===== config.mk =====
export PLATFORM = ihp-sg13g2
export DESIGN_NAME = pipe_stage_reg
export DESIGN_NICKNAME = d
export VERILOG_FILES = /design/src/rtl/pipe_pkg.sv /design/src/rtl/pipe_stage_reg_sat_counter.sv /design/src/rtl/pipe_stage_reg.sv
export SDC_FILE = /design/constraint.sdc
export NUM_CORES = 1
export LEC_CHECK = 0
export BUFFER_PORTS_ARGS = -buffer_cell sg13g2_buf_2
export CORE_MARGIN = 20
export CORE_UTILIZATION = 40
export CTS_CLUSTER_SIZE = 8
export DETAILED_ROUTE_END_ITERATION = 8
export GPL_TIMING_DRIVEN = 0
export PLACE_DENSITY_LB_ADDON = 0.1
export SYNTH_ARGS = -nofsm -noshare
export SYNTH_HDL_FRONTEND = slang
export SYNTH_HIERARCHICAL = 1
export SYNTH_SLANG_ARGS = --single-unit
export TNS_END_PERCENT = 50

===== constraint.sdc =====
create_clock -name clk -period 4.5 [get_ports clk]
set_clock_uncertainty 0.05 [all_clocks]
set_input_delay 0.225 -clock clk [delete_from_list [all_inputs] [get_ports clk]]
set_output_delay 0.225 -clock clk [all_outputs]
set_load 0.05 [all_outputs]

===== src/rtl/pipe_pkg.sv =====
// Shared definitions for inter-stage pipeline registers: state encoding,
// default payload widths per stage boundary, and the E/M payload layout.
package pipe_pkg;

  typedef enum logic [1:0] {
    EMPTY = 2'd0,
    ONE   = 2'd1,
    TWO   = 2'd2
  } stage_state_e;

  // Default payload widths per stage boundary
  localparam int unsigned DE_W = 96;
  localparam int unsigned EM_W = 136;
  localparam int unsigned MW_W = 72;

  // E/M payload field offsets (LSB positions)
  localparam int unsigned EM_ALU_LSB   = 0;
  localparam int unsigned EM_SD_LSB    = 32;
  localparam int unsigned EM_PC4_LSB   = 64;
  localparam int unsigned EM_INSTR_LSB = 96;
  localparam int unsigned EM_WREG_LSB  = 128;
  localparam int unsigned EM_CTRL_LSB  = 133;

  typedef struct packed {
    logic [2:0]  ctrl;
    logic [4:0]  wreg;
    logic [31:0] instr;
    logic [31:0] pc4;
    logic [31:0] sd;
    logic [31:0] alu;
  } em_payload_t;

  // Packs E/M fields into a flat payload at the documented offsets
  function automatic logic [EM_W-1:0] em_pack(input em_payload_t p);
    logic [EM_W-1:0] v;
    v = '0;
    v[EM_ALU_LSB   +: 32] = p.alu;
    v[EM_SD_LSB    +: 32] = p.sd;
    v[EM_PC4_LSB   +: 32] = p.pc4;
    v[EM_INSTR_LSB +: 32] = p.instr;
    v[EM_WREG_LSB  +: 5]  = p.wreg;
    v[EM_CTRL_LSB  +: 3]  = p.ctrl;
    return v;
  endfunction

endpackage


===== src/rtl/pipe_stage_reg_sat_counter.sv =====
// Saturating up-counter for performance probes.
// Ports: clk, rst_n (async active-low), inc_i (count this cycle),
//        clr_i (synchronous clear, wins over inc_i), cnt_o (count value).
module sat_counter #(
  parameter int unsigned CNT_W = 16
) (
  input  logic             clk,
  input  logic             rst_n,
  input  logic             inc_i,
  input  logic             clr_i,
  output logic [CNT_W-1:0] cnt_o
);

  logic [CNT_W-1:0] cnt_q;
  logic [CNT_W-1:0] cnt_d;

  // Next count: clear, else increment unless already at all-ones
  always_comb begin
    cnt_d = cnt_q;
    if (clr_i) begin
      cnt_d = '0;
    end else if (inc_i && (cnt_q != {CNT_W{1'b1}})) begin
      cnt_d = cnt_q + CNT_W'(1);
    end
  end

  always_ff @(posedge clk or negedge rst_n) begin
    if (!rst_n) begin
      cnt_q <= '0;
    end else begin
      cnt_q <= cnt_d;
    end
  end

  assign cnt_o = cnt_q;

endmodule


===== src/rtl/pipe_stage_reg.sv =====
// Inter-stage pipeline register with valid/ready handshake, optional
// two-entry skid buffer, per-entry kill, synchronous flush and a saturating
// stall counter.
// Ports: clk, reset (async active-low);
//        upstream   in_valid, in_ready, in_data, in_kill;
//        downstream out_valid, out_ready, out_data (zero when not valid);
//        control    flush, cnt_clr; probe stall_cnt.
module pipe_stage_reg
  import pipe_pkg::*;
#(
  parameter int unsigned DATA_W = EM_W,
  parameter int unsigned SKID   = 1,
  parameter int unsigned CNT_W  = 16
) (
  input  logic              clk,
  input  logic              reset,
  input  logic              in_valid,
  output logic              in_ready,
  input  logic [DATA_W-1:0] in_data,
  input  logic              in_kill,
  output logic              out_valid,
  input  logic              out_ready,
  output logic [DATA_W-1:0] out_data,
  input  logic              flush,
  input  logic              cnt_clr,
  output logic [CNT_W-1:0]  stall_cnt
);

  stage_state_e      state_q, state_d;
  logic [DATA_W-1:0] main_q, main_d;
  logic [DATA_W-1:0] skid_q, skid_d;
  logic              push;
  logic              pop;
  logic              ready_int;

  // With a skid buffer, ready depends only on state; without, downstream
  // ready passes straight through when the single slot is occupied.
  generate
    if (SKID != 0) begin : g_skid
      assign ready_int = (state_q != TWO);
    end else begin : g_noskid
      assign ready_int = (state_q == EMPTY) | out_ready;
    end
  endgenerate

  assign push = in_valid & ready_int & ~in_kill;
  assign pop  = out_valid & out_ready;

  // Next-state and data-register update; flush overrides everything
  always_comb begin
    state_d = state_q;
    main_d  = main_q;
    skid_d  = skid_q;
    if (flush) begin
      state_d = EMPTY;
      main_d  = '0;
      skid_d  = '0;
    end else begin
      case (state_q)
        EMPTY: begin
          if (push) begin
            state_d = ONE;
            main_d  = in_data;
          end
        end
        ONE: begin
          if (push && pop) begin
            main_d = in_data;
          end else if (push && (SKID != 0)) begin
            state_d = TWO;
            skid_d  = in_data;
          end else if (pop) begin
            state_d = EMPTY;
            main_d  = '0;
          end
        end
        TWO: begin
          if (pop) begin
            state_d = ONE;
            main_d  = skid_q;
            skid_d  = '0;
          end
        end
        default: begin
          state_d = EMPTY;
          main_d  = '0;
          skid_d  = '0;
        end
      endcase
    end
  end

  always_ff @(posedge clk or negedge reset) begin
    if (!reset) begin
      state_q <= EMPTY;
      main_q  <= '0;
      skid_q  <= '0;
    end else begin
      state_q <= state_d;
      main_q  <= main_d;
      skid_q  <= skid_d;
    end
  end

  // Main register is zeroed whenever empty, so it drives out_data directly
  assign out_valid = (state_q == ONE) || (state_q == TWO);
  assign out_data  = main_q;
  assign in_ready  = ready_int;

  sat_counter #(
    .CNT_W (CNT_W)
  ) u_stall_cnt (
    .clk   (clk),
    .rst_n (reset),
    .inc_i (in_valid & ~ready_int),
    .clr_i (cnt_clr),
    .cnt_o (stall_cnt)
  );

endmodule


Word level (Yosys, flattened, before mapping) --
Cells that the tools add are included.
Operators by class: add/subtract/negate cells 1, multiplexer cells 19, equality and inequality tests 12, bitwise logic cells 6, reduce and logical (&&, ||, !) cells 8
Operators by type and width (count):
- $mux W136 | 8
- $pmux W136 S3 | 2
- $mux W16 | 2
- $add A16 B1 Y16 const B | 1
- $ne A16 B16 Y1 const B | 1
- $mux W2 | 6
- $ne A3 B3 Y1 const B | 4
- $ne A4 B4 Y1 const B | 3
- $reduce_and A4 Y1 | 3
- $pmux W2 S3 | 1
- $and A1 B1 Y1 | 4
- $ne A2 B2 Y1 const B | 2
- $eq A2 B1 Y1 const B | 1
- $eq A2 B2 Y1 const B | 1
- $logic_and A1 B1 Y1 | 2
- $logic_not A2 Y1 | 1
- $not A1 Y1 | 2
- $reduce_bool A2 Y1 | 1
- $logic_or A1 B1 Y1 | 1
Word-level totals: bits in registers 290, word-level logic and storage cells 50, input bits 143

Depth between registers and ports, before layout --
Gate-level depths: netlist of run 1.
depth after elaboration 8, gate-level depth with buffers 9, mapped depth without buffers 7

Modules after synthesis --
The synthesis of run 1 kept the hierarchy.
Modules (own cells, without submodules):
- pipe_stage_reg | cells each 1545, instances 1, area each 28225.1 um^2
- sat_counter | cells each 89, instances 1, area each 1466.0 um^2

Least setup slack after synthesis of run 1 --
No wires, ideal clock.
path type register to register, start register state_q[1], end register u_stall_cnt.cnt_q[13] (netlist: u_stall_cnt/cnt_o[13]), buffers on the path 1, data arrival time 1.304 ns, setup time 0.122 ns, clock period less this slack 1.476 ns, setup slack 3.024 ns, stages on the path, launching flop included 9, data required time 4.328 ns, path through dfrbpq_1 buf_8 inv_2 nor2_1 and2_1 nand3_1 nor4_2 and3_1 mux2_1
On the way: cells in the longest elaborated chain, start to end 5
Ends and longest elaborated chain:
- start: declaration | line pipe_stage_reg.sv:29 | stage_state_e state_q, state_d;
- start signal: assignment | line pipe_stage_reg.sv:99 | state_q <= state_d;
- $ne A2 B2 Y1 | line pipe_stage_reg.sv:40 | assign ready_int = (state_q != TWO);
- $not A1 Y1 | line pipe_stage_reg.sv:115 | .inc_i (in_valid & ~ready_int),
- $and A1 B1 Y1 | line pipe_stage_reg.sv:115
- $logic_and A1 B1 Y1 | line pipe_stage_reg_sat_counter.sv:22 | end else if (inc_i && (cnt_q != {CNT_W{1'b1}})) begin
- $reduce_bool A2 Y1 (no source line)
- end signal: assignment | line pipe_stage_reg_sat_counter.sv:31 | cnt_q <= cnt_d;
- end: declaration | line pipe_stage_reg_sat_counter.sv:14 | logic [CNT_W-1:0] cnt_q;
No other way between the ends. A chain may end at the register's enable or synchronous reset.

Final worst setup path of run 1 --
start input out_ready, end register main_q[33] (netlist: out_data[33])
On the way: cells in the longest elaborated chain, start to end 5, elaborated cells between the ends (all ways) 9, classes of those cells 3 x eq/ne; 3 x mux; 1 x bitwise; 2 x reduce/logical
Ends and longest elaborated chain:
- start: declaration | line pipe_stage_reg.sv:22 | input logic out_ready,
- $and A1 B1 Y1 * | line pipe_stage_reg.sv:47 | assign pop = out_valid & out_ready;
- $logic_and A1 B1 Y1 | line pipe_stage_reg.sv:67 | if (push && pop) begin
- $mux W136 | line pipe_stage_reg.sv:67
- $pmux W136 S3 | line pipe_stage_reg.sv:59 | case (state_q)
- $mux W136 | line pipe_stage_reg.sv:54 | if (flush) begin
- end signal: assignment | line pipe_stage_reg.sv:100 | main_q <= main_d;
- end: declaration | line pipe_stage_reg.sv:30 | logic [DATA_W-1:0] main_q, main_d;
Every way passes the cells marked *; elsewhere a longest branch is shown, timed or not.

==> results of run 1 <==
## repair_timing
action / in CTS / in global routing
gates resized for setup: 0 / 0
hold buffers: 1 / 0
hold endpoints to repair: 1 / 0
## worst min-delay path, cell delays in order
cell and delay, ns:
buf_2 0.08, a21oi_1 0.04, nor2b_1 0.07
## per-stage QoR
| step | area [µm²] | hold WS (ns) |
|---|---|---|
| after floorplan | 29700 | 0.272 |
| after global placement | 32400 | 0.239 |
| after detailed placement | 33800 | 0.243 |
| after CTS | 35900 | 0.0293 |
| after global routing | 35900 | 0.0326 |
| final | 35900 | 0.0713 |
## path summary, 6_finish.rpt
check	startpoint	to	slack, ns	cells past startpoint
min in group asynchronous	reset	out_data[84]	0.43	3
worst max-delay path	out_ready	out_data[33]	2.34	11
max in group asynchronous	reset	out_data[89]	3.22	5
worst min register to register	u_stall_cnt/cnt_o[11]	u_stall_cnt/cnt_o[11]	0.26	2
worst max register to register	state_q[0]	skid_q[116]	2.41	11
worst min-delay path	cnt_clr	u_stall_cnt/cnt_o[5]	0.07	3
## metal layers
metal,up-vias,global-route usage (%),wire [µm]
Metal3,189,17.3,36500
Metal5,-,0,9
Metal2,6599,23.3,38800
Metal1,7056,-,-
Metal4,4,0.109,1290
## cell usage after synthesis
cell type and number:
dfrbpq_1 290, nor2b_1 279, o21ai_1 276, mux2_1 275, and2_1 139, a22oi_1 137
buf_1 56, buf_2 52, buf_8 38, a21oi_1 17, buf_4 14, nor3_1 13
nor2_1 8, inv_1 7, nand3_1 5, and4_1 4, nand2_1 4, nand4_1 3
and3_1 2, inv_2 2, nand2b_1 2, nor2b_2 2, or2_1 2, a21o_1 1
a21oi_2 1, a221oi_1 1, and3_2 1, nor2_2 1, nor4_2 1, or3_1 1
## registers in the layout (all words and copies together) (netlist names)
signal,flops
u_stall_cnt/cnt_o,16
state_q,2
out_data,136
skid_q,136
## power by group
group / internal (mW) / switching [mW]
clock network: 1.47 / 0.816
logic: 0.298 / 0.468
registers: 3.62 / 0.0324
## cell families (layout without fill, tap and decap cells)
kind of cell | Yosys count | count (layout)
AND/OR/NAND/NOR | 467 | 467
multiplexers | 275 | 275
flip-flops | 290 | 290
buffers and inverters | 169 | 709
AO/OA/AOI/OAI | 433 | 433
## cell type report
cell class / count / area (µm²) / share of cell area, %
Inverter: 9 / 52.6 / 0.147
Multi-Input combinational cell: 1175 / 13500 / 37.5
Sequential cell: 290 / 14200 / 39.6
Timing Repair Buffer: 490 / 4100 / 11.4
Clock buffer: 50 / 2070 / 5.78
Buffer: 160 / 1980 / 5.51
==> results.yml, run 1 <==
finish:
  utilization_pct: 49.1
  final_cell_mix: "buf_2, dfrbpq_1, nor2b_1"
  final_net_count: 2315
  instances_no_fill: 2174
  layout_commonest_cell: "buf_2"
  fillCellCount: 4249
  n_antenna_cell: 0
  drive_above_1_share_pct: 21.0
  area_growth_pct: 20.8
hold_path:
  hold_path.class: "input port to flop"
timing:
  min_period_ns: 2.16
  period_share_pct: 47.9
  slew_headroom_pct: 84.9
  fin_ws_ns: 2.34
  fin_setup_tns_ns: 0
  final-hold-violation-count: 0
  drv_slew: 0
  setup_viol: 0
  max_slew.worst_pin.slew_ns: 0.378
  fanout_violations: 0
  rsz0062_at_grt: "no"
  max_freq_mhz: 464
drt:
  firstDrtPassIters: 5
  ant_nets: 0
  drtIter0Drc: 563
  drt-total-wl_um: 76700
  vias: 13800
  avgRoutedWirePerCell_um: 35.3
  vias_per_cell: 6.37
  route.detailed.drc: 0
placed_design:
  dp_cells: 2123
  dp_hpwl_um: 59200
  place.gp.congestion: 0.538
  port_buffers: 294
  place_ws_ns: 2.13
global_routing:
  grt_antenna_before_repair: 0
  grt_pass1_wl_um: 113000
  grt_usage_pct: 10.0
  grt_pass1_vias: 14900
  grt_max_degree: 9
  grt-ovfl-total: 0
clocking:
  cts_setup_buffers: 0
  root_buffer: "buf_8"
  cts_sinks: 290
  cts.clk_slew.worst_paths_ns: 0.03
  htree_levels: 3
  clock_latency_ns: 0.33
  tritoncts: "built"
  cts_buffers: 46
  clockBufferDepth: 3
floorplanning:
  die-area_um2: 97600
  taps: 0
  die_x_um: 312
  ioPinCount: 297
  die_h_um: 312
  core_area_um2: 73000
  rows: 71
  start_util_pct: 40.7
power:
  p_leak_nw: 2550
  ir_drop_mv: 5.30
  powerDensity_nw_per_um2: 187
  total_power_mw: 6.70
critical_path:
  endpoint_kind: "flop"
  critical_path_class: "input port to flop"
  crit_chain: "dlygate4sd3_1 > buf_8 > and3_2 > buf_8 > buf_1 > buf_8 > buf_1 > buf_4 > buf_1 > a22oi_1 > o21ai_1"
  cp-start-kind: "input port"
  cp.required_ns: 4.64
  crit_family: "buffers and inverters"
  crit_buf_inv: 8
  critPathArrivalTime_ns: 2.29
  crit_slowest_cell: "dlygate4sd3_1"
  cp_max_fo: 8
  critPathMaxStageDelay_ns: 0.41
logic_synthesis:
  synth_mux_area_share_pct: 16.8
  synth_top_cell_by_area: "dfrbpq_1"
  yosys.area_share.simple_pct: 14.4
  synth_area_leaders: "dfrbpq_1, mux2_1, nor2b_1"
  synth_area_per_cell_um2: 18.2
  syn-cell-area_um2: 29700
  syn_nets: 1777
  ys_types: 30
  synth_comb_area_leader: "multiplexers"
  seq_area_frac_synth_pct: 47.8
  ys.warnings.count: 4
  postSynthCellCount: 1634
  synth-xor-area-share_pct: 0
  ys_ff_latch: 290
  yosysTopAreaCellShare_pct: 47.8
  synth_compound_area_share_pct: 14.1
status:
  outcome: "finished clean"
run:
  drv_cap: 0
No activity file was read; power rests on OpenSTA's default activity.
==> run 2: changes to the inputs <==
--- a/config.mk
+++ b/config.mk
@@ -5,6 +5,7 @@
 export SDC_FILE = /design/constraint.sdc
 export NUM_CORES = 1
 export LEC_CHECK = 0
+export ABC_AREA = 1
 export BUFFER_PORTS_ARGS = -buffer_cell sg13g2_buf_2
 export CORE_MARGIN = 20
 export CORE_UTILIZATION = 40
==> constraint.sdc (replaced) <==
create_clock -name clk -period 2.1 [get_ports clk]
set_clock_uncertainty 0.05 [all_clocks]
set_input_delay 0.105 -clock clk [delete_from_list [all_inputs] [get_ports clk]]
set_output_delay 0.105 -clock clk [all_outputs]
set_load 0.05 [all_outputs]
==> results.yml, run 2 <==
floorplanning:
  rows: 68
  core_area_um2: 67500
  die_h_um: 303
  die_x_um: 303
  ioPinCount: 297
  taps: 0
  die-area_um2: 91800
  start_util_pct: 41.0
power:
  ir_drop_mv: 17.4
  p_leak_nw: 2200
  total_power_mw: 20.5
  powerDensity_nw_per_um2: 568
timing:
  period_share_pct: 100
  max_slew.worst_pin.slew_ns: 0.292
  setup_viol: 1
  drv_slew: 0
  fin_setup_tns_ns: -0.00649
  rsz0062_at_grt: "yes"
  min_period_ns: 2.11
  fin_ws_ns: -0.00649
  final-hold-violation-count: 0
  max_freq_mhz: 475
  slew_headroom_pct: 88.3
  fanout_violations: 0
global_routing:
  grt_pass1_wl_um: 107000
  grt_usage_pct: 9.89
  grt_pass1_vias: 15100
  grt-ovfl-total: 0
  grt_antenna_before_repair: 0
  grt_max_degree: 9
drt:
  drtIter0Drc: 677
  avgRoutedWirePerCell_um: 27.2
  ant_nets: 0
  vias: 14300
  route.detailed.drc: 0
  vias_per_cell: 5.48
  firstDrtPassIters: 4
  drt-total-wl_um: 70900
finish:
  area_growth_pct: 30.8
  layout_commonest_cell: "nand2_1"
  drive_above_1_share_pct: 20.0
  n_antenna_cell: 0
  final_cell_mix: "nand2_1, buf_2, dfrbpq_1"
  final_net_count: 2746
placed_design:
  place.gp.congestion: 0.550
  port_buffers: 295
  dp_hpwl_um: 54500
critical_path:
  cp_common_cell: "buf_1"
  r2r-start: "u_stall_cnt/cnt_o[1]"
  critPathArrivalTime_ns: 2.26
  crit_slowest_cell: "dfrbpq_2"
  worst_r2r_path_depth: 23
  cp_max_fo: 4
  crit_chain: "nand2_2 > nor3_2 > nand4_1 > buf_1 > buf_1 > buf_1 > buf_1 > buf_1 > buf_1 > buf_1 > buf_1 > buf_1 > buf_1 > buf_1 > buf_1 > buf_1 > buf_1 > buf_1 > nor2_2 > nor2_1 > nor3_2 > nand2_1 > nand2_1"
  endpoint_kind: "flop"
  crit_buf_inv: 15
  regToRegSetupSlack_ns: -0.006
  cp.required_ns: 2.25
  cp-start-kind: "flop"
  critical_path_class: "flop to flop"
  crit_family: "buffers and inverters"
  reg2reg_to: "u_stall_cnt/cnt_o[8]"
  critPathMaxStageDelay_ns: 0.20
clocking:
  root_buffer: "buf_8"
  clock_latency_ns: 0.33
  cts.clk_slew.worst_paths_ns: 0.03
  cts_sinks: 290
  tritoncts: "built"
  htree_levels: 3
  cts_buffers: 46
  clockBufferDepth: 3
run:
  drv_cap: 0
logic_synthesis:
  seq_area_frac_synth_pct: 51.3
  ys_types: 23
  ys_ff_latch: 290
  yosys_most_used_dff: "dfrbpq_1"
  yosysTopAreaCellShare_pct: 51.3
  postSynthCellCount: 1921
  synth_top_cell_by_area: "dfrbpq_1"
  ys.warnings.count: 4
  synthMostInstantiatedCell: "nand2_1"
  synth_area_leaders: "dfrbpq_1, nand2_1, nand3_1"
  syn-cell-area_um2: 27700
  synthTopCellsByCount: "nand2_1, dfrbpq_1, nand3_1"
  syn_nets: 2064
  synth_area_per_cell_um2: 14.4
status:
  outcome: "complete, but fails checks"
  violations: "setup timing"
hold_path:
  hold_depth: 5
  hold_path_end: "state_q[1]"
  min_from: "in_kill"
  hold_path.class: "input port to flop"
## run 2: cell types whose count changed in the layout (fill, tap and decap cells not counted), sizes merged, moves of 25 or more
cell	delta
buf	-25
nor2b	-144
o21ai	-276
dlygate4sd3	+137
a22oi	-137
nand2	+1132
nand3	+151
and2	-139
mux2	-275
## run 2: cell type report
class	instances	area (µm²)
sequential	290	14200
multi-input combinational	1481	11600
buffer	128	1780
inverter	22	134
clock buffer	50	2070
timing repair buffer	634	6420
fill	3851	31300
## run 2: worst max-delay path by stage
stage                    startpoint               endpoint  slack (ns)  cells past startpoint
3_3_place_gp                  reset  u_stall_cnt/cnt_o[11]       -2.09                      1
6_report       u_stall_cnt/cnt_o[1]   u_stall_cnt/cnt_o[8]      -0.006                     23
2_1_floorplan  u_stall_cnt/cnt_o[0]  u_stall_cnt/cnt_o[14]        0.26                     12
4_1_cts        u_stall_cnt/cnt_o[0]   u_stall_cnt/cnt_o[8]       -0.02                     24
3_5_place_dp               in_valid            skid_q[126]       -0.44                     16
5_1_grt        u_stall_cnt/cnt_o[1]   u_stall_cnt/cnt_o[8]       -0.12                     23
## run 2: worst register-to-register path, stage by stage (launching register included)
cell and delay (ns):
dfrbpq_2 0.20, nand2_2 0.08, nor3_2 0.16, nand4_1 0.16, buf_1 0.10, buf_1 0.07
buf_1 0.07, buf_1 0.06, buf_1 0.07, buf_1 0.07, buf_1 0.06, buf_1 0.06
buf_1 0.06, buf_1 0.06, buf_1 0.06, buf_1 0.06, buf_1 0.06, buf_1 0.06
buf_1 0.09, nor2_2 0.08, nor2_1 0.06, nor3_2 0.09, nand2_1 0.07, nand2_1 0.03
## run 2: layer usage
layer,global-route usage (%),up-vias,wire length (µm)
Metal3,16.6,214,32500
Metal2,23.4,6531,37100
Metal5,0,-,9
Metal1,-,7523,-
Metal4,0.235,2,1360
## run 2: cells by family after synthesis
kind of cell    after synthesis  synth area share [%]
compound gates                3                 0.118
xor+xnor                      1                0.0525
buf+inv                     150                  6.90
flops                       290                  51.3
simple gates               1477                  41.6
## run 2: per-stage QoR
| step | worst slack (ns) | instances | hold slack [ns] | instance area [µm²] | util, % |
|---|---|---|---|---|---|
| floorplan | 0.264 | 1921 | 0.152 | 27700 | - |
| global placement | -2.09 | 2216 | 0.225 | 30300 | 45.0 |
| detailed placement | -0.439 | 2392 | 0.228 | 31600 | 46.9 |
| CTS | -0.0233 | 2598 | 0.000763 | 36100 | 53.5 |
| global route | -0.124 | 2605 | 0.00915 | 36200 | 53.6 |
| finish | -0.00649 | 2605 | 0.0383 | 36200 | 53.6 |
## run 2: power by group
part | switching (mW) | total (mW) | internal [mW]
registers | 0.468 | 9.84 | 9.38
clock network | 1.70 | 4.84 | 3.14
logic | 3.76 | 5.85 | 2.09
## run 2: what timing repair did
item	4_1_cts	5_1_grt
endpoints found under the hold margin	270	0
resized for setup	6	13
hold buffers	138	0
setup buffers	18	8
pin swaps	3	7
setup endpoints to repair	89	79
==> run 3: changes to the inputs <==
--- a/config.mk
+++ b/config.mk
@@ -7,7 +7,6 @@
 export LEC_CHECK = 0
 export ABC_AREA = 1
 export BUFFER_PORTS_ARGS = -buffer_cell sg13g2_buf_2
-export CORE_MARGIN = 20
 export CORE_UTILIZATION = 40
 export CTS_CLUSTER_SIZE = 8
 export DETAILED_ROUTE_END_ITERATION = 8
==> results.yml, run 3 (same netlist as run 2, synthesis figures left out) <==
timing:
  period_share_pct: 93.7
  max_slew.worst_pin.slew_ns: 0.314
  fanout_violations: 0
  min_period_ns: 1.97
  final-hold-violation-count: 0
  fin_ws_ns: 0.132
  max_freq_mhz: 508
  slew_headroom_pct: 87.5
  hold-worst-slack_ns: 0.0473
  setup_viol: 0
  drv_slew: 0
clocking:
  cts_sinks: 290
  htree_levels: 3
  root_buffer: "buf_8"
  clock_latency_ns: 0.32
  cts.clk_slew.worst_paths_ns: 0.03
  tritoncts: "built"
  cts_buffers: 46
  clockBufferDepth: 3
finish:
  utilization_pct: 52.8
  final_net_count: 2743
  area_growth_pct: 30.8
  drive_above_1_share_pct: 20.1
  layout_commonest_cell: "nand2_1"
  final_cell_mix: "nand2_1, buf_2, dfrbpq_1"
  n_antenna_cell: 0
  instances_no_fill: 2602
drt:
  route.detailed.drc: 0
  drt-total-wl_um: 69500
  vias: 14200
  avgRoutedWirePerCell_um: 26.7
  vias_per_cell: 5.45
  drtIter0Drc: 616
  firstDrtPassIters: 4
  ant_nets: 0
floorplanning:
  ioPinCount: 297
  rows: 69
  die-area_um2: 88800
  core_area_um2: 68500
  die_h_um: 298
  die_x_um: 298
  taps: 0
  start_util_pct: 40.4
power:
  clkPwrFrac_pct: 23.7
  cell_internal_pwr_mw: 14.6
  ir_drop_mv: 33.1
  p_sw_share_pct: 28.8
  combPwrFrac_pct: 28.4
  power_frac_seq_pct: 48.0
  powerDensity_nw_per_um2: 567
  p_leak_nw: 2250
  p_switching_mw: 5.90
critical_path:
  endpoint_kind: "flop"
  critPathArrivalTime_ns: 2.12
  cp_max_fo: 5
  cp.required_ns: 2.25
  critical_path_class: "flop to flop"
  cp-start-kind: "flop"
placed_design:
  place.gp.congestion: 0.542
  port_buffers: 295
  place_ws_ns: -0.372
  dp_cells: 2390
  dp_hpwl_um: 52900
global_routing:
  grt_pass1_wl_um: 104000
  grt_antenna_before_repair: 0
  grt-ovfl-total: 0
  grt_max_degree: 9
  grt_pass1_vias: 14900
  grt_usage_pct: 10.0
run:
  drv_cap: 0
status:
  outcome: "finished clean"
hold_path:
  hold_path.class: "input port to flop"
-- run 3: changes by cell type in the layout (fill, tap and decap cells not counted), sizes merged --
cell         previous run  this run
buf                   674       670
dlygate4sd3           138       139
-- run 3: area by class of cell --
type	count	area (µm²)
buffer	128	1780
clock buffer	50	2070
fill	3973	32300
inverter	22	134
multi-input combinational	1481	11600
sequential	290	14200
timing repair buffer	631	6410
-- run 3: worst paths after layout --
| path | end | depth (start not counted) | from | slack [ns] |
|---|---|---|---|---|
| setup / recovery | u_stall_cnt/cnt_o[15] | 16 | u_stall_cnt/cnt_o[0] | 0.13 |
| hold / removal | state_q[1] | 5 | in_kill | 0.05 |
| setup reg to reg | u_stall_cnt/cnt_o[15] | 16 | u_stall_cnt/cnt_o[0] | 0.13 |
| hold reg to reg | skid_q[29] | 2 | skid_q[29] | 0.23 |
| max in group asynchronous | skid_q[102] | 5 | reset | 1.04 |
| min in group asynchronous | out_data[60] | 3 | reset | 0.32 |
-- run 3: what timing repair did --
action                                  CTS  global route
endpoints found under the setup margin   58            63
gates resized for setup                   6            16
hold buffers                            139             0
gates cloned                              0             0
pin swaps                                 2             6
setup buffers                             8            15
endpoints found under the hold margin   273             0
-- run 3: worst max-delay path, stage by stage (launching register included) --
cell      delay (ns)
dfrbpq_2        0.20
nand2_2         0.06
nor3_2          0.13
nand4_1         0.13
buf_2           0.12
nor3_2          0.14
nand4_1         0.15
buf_1           0.10
buf_1           0.07
buf_1           0.06
buf_1           0.07
buf_1           0.06
buf_1           0.07
buf_2           0.09
nor4_2          0.17
a21oi_1         0.11
nor2_1          0.06
-- run 3: power by group through the flow --
| stage | registers, mW | logic [mW] | clock network [mW] |
|---|---|---|---|
| after floorplan | 11.0 | 2.47 | 0 |
| after global placement | 9.96 | 5.32 | 0 |
| after detailed placement | 9.90 | 5.72 | 0 |
| after CTS | 9.84 | 5.89 | 4.90 |
| after global routing | 9.94 | 6.35 | 5.11 |
| final | 9.84 | 5.82 | 4.86 |
-- run 3: stage by stage --
step	power, mW	cell area, µm²	TNS [ns]
after floorplan	13.5	27700	0
after global placement	15.3	30300	-570.26
after detailed placement	15.6	31600	-11.36
after CTS	20.6	36000	0
after global routing	21.4	36200	-0.0445
final	20.5	36200	0
-- run 3: layer usage --
layer / wire, µm / global-route usage, %
Metal2: 37000 / 24.5
Metal3: 31300 / 16.4
Metal4: 1200 / 0.106
Metal5: 11 / 0
